### src/rtl/alu_pkg.sv
// Shared encodings for the RV R-type ALU pipe: opcode/funct7 constants and
// the internal operation enumeration produced by alu_decode.
package alu_pkg;

  localparam logic [6:0] OP       = 7'b0110011;
  localparam logic [6:0] OP_32    = 7'b0111011;

  localparam logic [6:0] F7_BASE  = 7'b0000000;
  localparam logic [6:0] F7_ALT   = 7'b0100000;
  localparam logic [6:0] F7_SHADD = 7'b0010000;
  localparam logic [6:0] F7_ADDUW = 7'b0000100;

  localparam int unsigned OP_W = 5;

  typedef enum logic [OP_W-1:0] {
    ADD,
    SUB,
    SLL,
    SLT,
    SLTU,
    XOR,
    SRL,
    SRA,
    OR,
    AND,
    SH1ADD,
    SH2ADD,
    SH3ADD,
    ADDW,
    SUBW,
    ADD_UW,
    SH1ADD_UW,
    SH2ADD_UW,
    SH3ADD_UW,
    ILLEGAL
  } alu_op_e;

  // Left-shift applied to operand a by the shift-and-add family.
  function automatic int unsigned shadd_amt(alu_op_e op);
    case (op)
      SH1ADD, SH1ADD_UW: return 1;
      SH2ADD, SH2ADD_UW: return 2;
      SH3ADD, SH3ADD_UW: return 3;
      default:           return 0;
    endcase
  endfunction

endpackage

### src/rtl/alu_decode.sv
// Combinational R-type decoder: opcode/funct3/funct7 to alu_op_e.
// The OP_32 group only exists on 64-bit datapaths.
module alu_decode
  import alu_pkg::*;
#(
  parameter int unsigned XLEN = 64
) (
  input  logic [6:0] opcode,
  input  logic [2:0] funct3,
  input  logic [6:0] funct7,
  output alu_op_e    op_c
);

  localparam bit RV64 = (XLEN == 64);

  always_comb begin
    op_c = ILLEGAL;
    if (opcode == OP) begin
      case (funct7)
        F7_BASE: begin
          case (funct3)
            3'b000:  op_c = ADD;
            3'b001:  op_c = SLL;
            3'b010:  op_c = SLT;
            3'b011:  op_c = SLTU;
            3'b100:  op_c = XOR;
            3'b101:  op_c = SRL;
            3'b110:  op_c = OR;
            default: op_c = AND;
          endcase
        end
        F7_ALT: begin
          case (funct3)
            3'b000:  op_c = SUB;
            3'b101:  op_c = SRA;
            default: op_c = ILLEGAL;
          endcase
        end
        F7_SHADD: begin
          case (funct3)
            3'b010:  op_c = SH1ADD;
            3'b100:  op_c = SH2ADD;
            3'b110:  op_c = SH3ADD;
            default: op_c = ILLEGAL;
          endcase
        end
        default: op_c = ILLEGAL;
      endcase
    end else if (RV64 && (opcode == OP_32)) begin
      case (funct7)
        F7_BASE:  op_c = (funct3 == 3'b000) ? ADDW   : ILLEGAL;
        F7_ALT:   op_c = (funct3 == 3'b000) ? SUBW   : ILLEGAL;
        F7_ADDUW: op_c = (funct3 == 3'b000) ? ADD_UW : ILLEGAL;
        F7_SHADD: begin
          case (funct3)
            3'b010:  op_c = SH1ADD_UW;
            3'b100:  op_c = SH2ADD_UW;
            3'b110:  op_c = SH3ADD_UW;
            default: op_c = ILLEGAL;
          endcase
        end
        default: op_c = ILLEGAL;
      endcase
    end
  end

endmodule

### src/rtl/alu_pipe.sv
// Two-stage valid/ready ALU: stage 1 holds the decoded op and operands,
// stage 2 holds the result. One op per cycle, strictly in order.
module alu_pipe
  import alu_pkg::*;
#(
  parameter int unsigned XLEN  = 64,
  parameter int unsigned TAG_W = 5
) (
  input  logic             clk,
  input  logic             rst_n,
  input  logic             in_valid,
  output logic             in_ready,
  input  logic [XLEN-1:0]  a,
  input  logic [XLEN-1:0]  b,
  input  logic [6:0]       opcode,
  input  logic [2:0]       funct3,
  input  logic [6:0]       funct7,
  input  logic [TAG_W-1:0] in_tag,
  output logic             out_valid,
  input  logic             out_ready,
  output logic [XLEN-1:0]  result,
  output logic [TAG_W-1:0] out_tag,
  output logic             illegal
);

  localparam int unsigned SHW = $clog2(XLEN);

  alu_op_e          dec_op_c;
  logic             s1_valid;
  alu_op_e          s1_op;
  logic [XLEN-1:0]  s1_a;
  logic [XLEN-1:0]  s1_b;
  logic [TAG_W-1:0] s1_tag;

  logic             s2_ready_c;
  logic             s1_adv_c;

  logic [XLEN-1:0]  a_uw_c;
  logic [XLEN-1:0]  sum_c;
  logic [XLEN-1:0]  diff_c;
  logic [SHW-1:0]   shamt_c;
  logic [XLEN-1:0]  alu_res_c;

  function automatic logic [XLEN-1:0] sext32(logic [XLEN-1:0] v);
    return XLEN'($signed(v[31:0]));
  endfunction

  alu_decode #(
    .XLEN (XLEN)
  ) u_decode (
    .opcode (opcode),
    .funct3 (funct3),
    .funct7 (funct7),
    .op_c   (dec_op_c)
  );

  // Stage 2 frees up when empty or drained this cycle; stage 1 follows it.
  assign s2_ready_c = !out_valid || out_ready;
  assign s1_adv_c   = s1_valid && s2_ready_c;
  assign in_ready   = !s1_valid || s1_adv_c;

  always_ff @(posedge clk or negedge rst_n) begin
    if (!rst_n) begin
      s1_valid <= 1'b0;
      s1_op    <= ILLEGAL;
      s1_a     <= '0;
      s1_b     <= '0;
      s1_tag   <= '0;
    end else if (in_ready) begin
      s1_valid <= in_valid;
      if (in_valid) begin
        s1_op  <= dec_op_c;
        s1_a   <= a;
        s1_b   <= b;
        s1_tag <= in_tag;
      end
    end
  end

  // Execute on stage 1 contents; illegal ops yield zero.
  always_comb begin
    a_uw_c    = XLEN'(s1_a[31:0]);
    sum_c     = s1_a + s1_b;
    diff_c    = s1_a - s1_b;
    shamt_c   = s1_b[SHW-1:0];
    alu_res_c = '0;
    case (s1_op)
      ADD:       alu_res_c = sum_c;
      SUB:       alu_res_c = diff_c;
      SLL:       alu_res_c = s1_a << shamt_c;
      SLT:       alu_res_c = XLEN'($signed(s1_a) < $signed(s1_b));
      SLTU:      alu_res_c = XLEN'(s1_a < s1_b);
      XOR:       alu_res_c = s1_a ^ s1_b;
      SRL:       alu_res_c = s1_a >> shamt_c;
      SRA:       alu_res_c = XLEN'($signed(s1_a) >>> shamt_c);
      OR:        alu_res_c = s1_a | s1_b;
      AND:       alu_res_c = s1_a & s1_b;
      SH1ADD,
      SH2ADD,
      SH3ADD:    alu_res_c = (s1_a << shadd_amt(s1_op)) + s1_b;
      ADDW:      alu_res_c = sext32(sum_c);
      SUBW:      alu_res_c = sext32(diff_c);
      ADD_UW:    alu_res_c = a_uw_c + s1_b;
      SH1ADD_UW,
      SH2ADD_UW,
      SH3ADD_UW: alu_res_c = (a_uw_c << shadd_amt(s1_op)) + s1_b;
      default:   alu_res_c = '0;
    endcase
  end

  always_ff @(posedge clk or negedge rst_n) begin
    if (!rst_n) begin
      out_valid <= 1'b0;
      result    <= '0;
      out_tag   <= '0;
      illegal   <= 1'b0;
    end else if (s2_ready_c) begin
      out_valid <= s1_valid;
      if (s1_valid) begin
        result  <= alu_res_c;
        out_tag <= s1_tag;
        illegal <= (s1_op == ILLEGAL);
      end
    end
  end

endmodule

### config.mk
export PLATFORM = ihp-sg13g2
export DESIGN_NAME = alu_pipe
export DESIGN_NICKNAME = d
export VERILOG_FILES = /design/src/rtl/alu_pkg.sv /design/src/rtl/alu_decode.sv /design/src/rtl/alu_pipe.sv
export SDC_FILE = /design/constraint.sdc
export NUM_CORES = 2
export LEC_CHECK = 0
export BUFFER_PORTS_ARGS = -buffer_cell sg13g2_buf_1
export CORE_UTILIZATION = 70
export CTS_CLUSTER_SIZE = 5
export DETAILED_ROUTE_END_ITERATION = 10
export PLACE_DENSITY = 0.92
export SYNTH_ARGS = -nofsm -noshare
export SYNTH_HDL_FRONTEND = slang
export SYNTH_SLANG_ARGS = --single-unit
### constraint.sdc
create_clock -name clk -period 6.15 [get_ports clk]
set_clock_uncertainty 0.2 [all_clocks]
set_input_delay 0.3075 -clock clk [delete_from_list [all_inputs] [get_ports clk]]
set_output_delay 0.3075 -clock clk [all_outputs]
set_load 0.02 [all_outputs]
==> metrics.md <==
| Metric | Value |
|---|---|
| CP Max Fanout | 8 |
| Leakage | between 1500 and 2000 nW |
| Reg2reg start | s1_op[3] |
| Worst-path clk slew | around 20 ps |
| Top FF cell, synth | dfrbpq_1 |
| Die Ht | 324 µm |
| Core area | approximately 0.083 mm² |
| WS Path Type | reg2reg |
| Crit path launch type | flop |
| Inserted Diodes | 0 |
| Crit-path max cell delay | approximately 520 ps |
| Vias | ~41000 |
| DRC viols | 0 |
| Post-CTS setup buffers | 0 |
| Synth area leader | dfrbpq_1 |
| Fmax | slightly below 200 MHz |
| Mapped cell area | slightly below 0.06 mm² |
| PnR Total Power | approximately 0.0084 W |
| DR WL Metal4 | 34.3 mm |
| Largest net degree at the start of global routing | 9 |
| Syn nets | roughly 5000 |
| Final Net Count | 5426 |
| R2R Setup Slk | just over 1000 ps |
| Tap cells | 0 |
| CTS Buf Count | 51 |
| Initial antenna violation count | 0 |
| Vias in the first global route | 37100 |
| Die width | 324 µm |
| Worst path slowest cell | a221oi_1 |
| Layout cell share with drive strength beyond 1 | 0.0127 |
| Synth unique cells | 36 |
| Worst path required time | 6110 ps |
| Synth cell count leaders | nor2_1, buf_1, o21ai_1, mux2_1, nand2_1 |
| Worst R2R End | result[63] |
| Synth top area share | 0.175 |
| Max-fanout violation count | 0 |
| Peak VDD IR | approximately 0.0047 V |
| Crit-path leading delay family | compound AO/OA/AOI/OAI gates |
| Final hold vios | 0 |
| Hold_buf cts | between 100 and 150 |
| WL Metal3 | 76.6 mm |
| Worst slew pin tran | about 890 ps |
| GRT Util Overall | 0.223 |
| Initial core utilization | 0.707 |
| Minimum clock period | 5140 ps |
| Register bit count reported by yosys | 210 |
| Metal2 Routed Length | 69.4 mm |
| Place WS | roughly 1300 ps |
| Gr ovfl total | 0 |
| Most frequent cell after synthesis | nor2_1 |
| CTS tree | done |
| Fraction of the cycle the final worst path needs | 0.836 |
| Placer congestion estimate | approximately 0.74 |
| Post-Route Setup TNS | 0 ps |
| Area added between synthesis and finish | 8.20% |
| DRT Pass-1 Iters | 6 |
| Worst EP arrival | between 5000 and 6000 ps |
| Clock tree buffer depth | 3 |
| Area contributors post-synth | dfrbpq_1, mux2_1, o21ai_1 |
| Syn Inst Count | ~5000 |
| Yosys warnings | 1 |
| Clock root buffer | buf_16 |
| Final WS setup | 1010 ps |
| Mean post-synth cell area | 11.8 µm² |
| I/O pin cnt | about 230 |
| Fillcell total | ~3600 |
| CTS Sinks | 210 |
| Worst path bufs/invs | 4 |
| Power density cells | 132 mW/mm² |
| Post-cts sizing count | 0 |
| RSZ-0062 raised after global routing | false |
| Status | finished, final reports clean |
| Post-DP HPWL | 148 mm |
| CP Capture Point | result[63] |
| Routed Antenna Nets | 0 |
| DRT iter0 DRCs | ~5700 |
| Max Transition Viols Final | 0 |
| Worst Setup SP | s1_op[3] |
| CP Depth | 23 |
| Site Rows | 76 |
| Die ar. | ~0.11 mm² |
| Global-route wire length before repair | about 270 mm |
| Crit path cell chain | buf_1, nor3_2, a21o_1, and2_1, buf_1, buf_1, buf_1, mux4_1, xnor2_1, and3_1, and2_1, nand3b_1, a21oi_1, a221oi_1, a21o_1, o21ai_1, nand4_1, nand4_1, a221oi_1, or4_1, nand4_1, o21ai_1, a22oi_1 |
| FF-to-FF path depth | 23 |
| WL/cell | roughly 36 µm |
| # setup viols final | 0 |
| Setup crit end kind | flop |
| IO Port Bufs | between 200 and 250 |
| Most frequent cell on the critical path | buf_1 |
| Latest clock arrival within the worst-skew pair | 290 ps |
| Vias per std cell | ~8 |
| # H-tree levels | 3 |
| Sequential element share of the synthesized area | 0.175 |
| Total wire length | 188 mm |
| # Max-Cap Violations | 0 |
| Slew headroom | 0.644 |
| Class of the worst hold path | in2reg |
==> cells by family (layout without fill, tap and decap cells) <==
family / Yosys count / count (layout) / share of synthesized area
multiplexers: 508 / 508 / 0.165
buffers and inverters: 885 / 1170 / 0.112
AND/OR/NAND/NOR: 1802 / 1802 / 0.255
flip-flops: 210 / 210 / 0.175
XOR/XNOR: 236 / 236 / 0.0584
AO/OA/AOI/OAI: 1350 / 1350 / 0.235
==> sequential cells by signal (all words and copies together) (netlist names) <==
| register | cells |
|---|---|
| s1_op | 5 |
| out_valid | 1 |
| s1_b | 64 |
| s1_tag | 5 |
| out_tag | 5 |
| result | 64 |
| s1_a | 64 |
| s1_valid | 1 |
| illegal | 1 |
==> layer usage <==
| layer | up-vias | GRT usage | share of wire |
|---|---|---|---|
| Metal4 | 581 | 0.0592 | 0.18 |
| Metal1 | 17900 | - | - |
| Metal5 | - | 0.0208 | 0.042 |
| Metal3 | 4495 | 0.335 | 0.41 |
| Metal2 | 18400 | 0.497 | 0.37 |
==> layout by cell type (no fill, tap or decap) <==
cell type,count
nor4_1,38
buf_16,57
or2_1,48
xor2_1,75
a21oi_2,3
nand3b_1,21
or4_1,7
nor4_2,3
a21o_1,123
or3_1,20
nand2b_1,108
nand4_1,38
nor2_1,590
mux4_1,22
nor3_1,126
dlygate4sd3_1,123
and2_1,72
dfrbpq_1,210
nor2_2,1
mux2_1,486
and3_1,26
nor3_2,2
inv_1,232
a22oi_1,165
nand3_1,163
inv_2,1
and4_1,10
a21oi_1,400
nor2b_1,59
o21ai_1,516
buf_1,757
a221oi_1,143
nand2_1,470
xnor2_1,161
==> per-stage QoR <==
stage	instance area, µm²	hold slack [ps]	std cells	util
after floorplan	58700	82.8	4991	-
after detailed placement	58900	80.9	5096	0.709
after global placement	58900	77.7	5096	0.709
after CTS	63400	0.340	5272	0.764
after global routing	63500	0.0130	5276	0.765
final	63500	27.0	5276	0.765
==> power breakdown <==
part           switching (W)  internal [W]  total (W)
Combinational        0.00258       0.00158    0.00416
Clock               0.000566       0.00134    0.00191
Sequential          0.000199       0.00212    0.00232
==> area by class of cell <==
| class | instances | area, µm² | area share |
|---|---|---|---|
| Timing Repair Buffer | 880 | 7500 | 0.118 |
| Clock buffer | 57 | 2590 | 0.0407 |
| Multi-Input combinational cell | 3896 | 41800 | 0.659 |
| Inverter | 233 | 1270 | 0.0200 |
| Sequential cell | 210 | 10300 | 0.162 |
==> worst min path at each step <==
stage | cells past startpoint | slack, ps | to | start
finish | 2 | 30 | s1_a[37] | a[37]
detailed placement | 2 | 80 | result[21] | result[21]
global route | 2 | 0.01 | s1_b[33] | b[33]
CTS | 2 | 0.3 | s1_b[62] | b[62]
global placement | 2 | 80 | result[4] | result[4]
floorplan | 1 | 80 | out_valid | s1_valid
(Power assumes the default switching activity.)
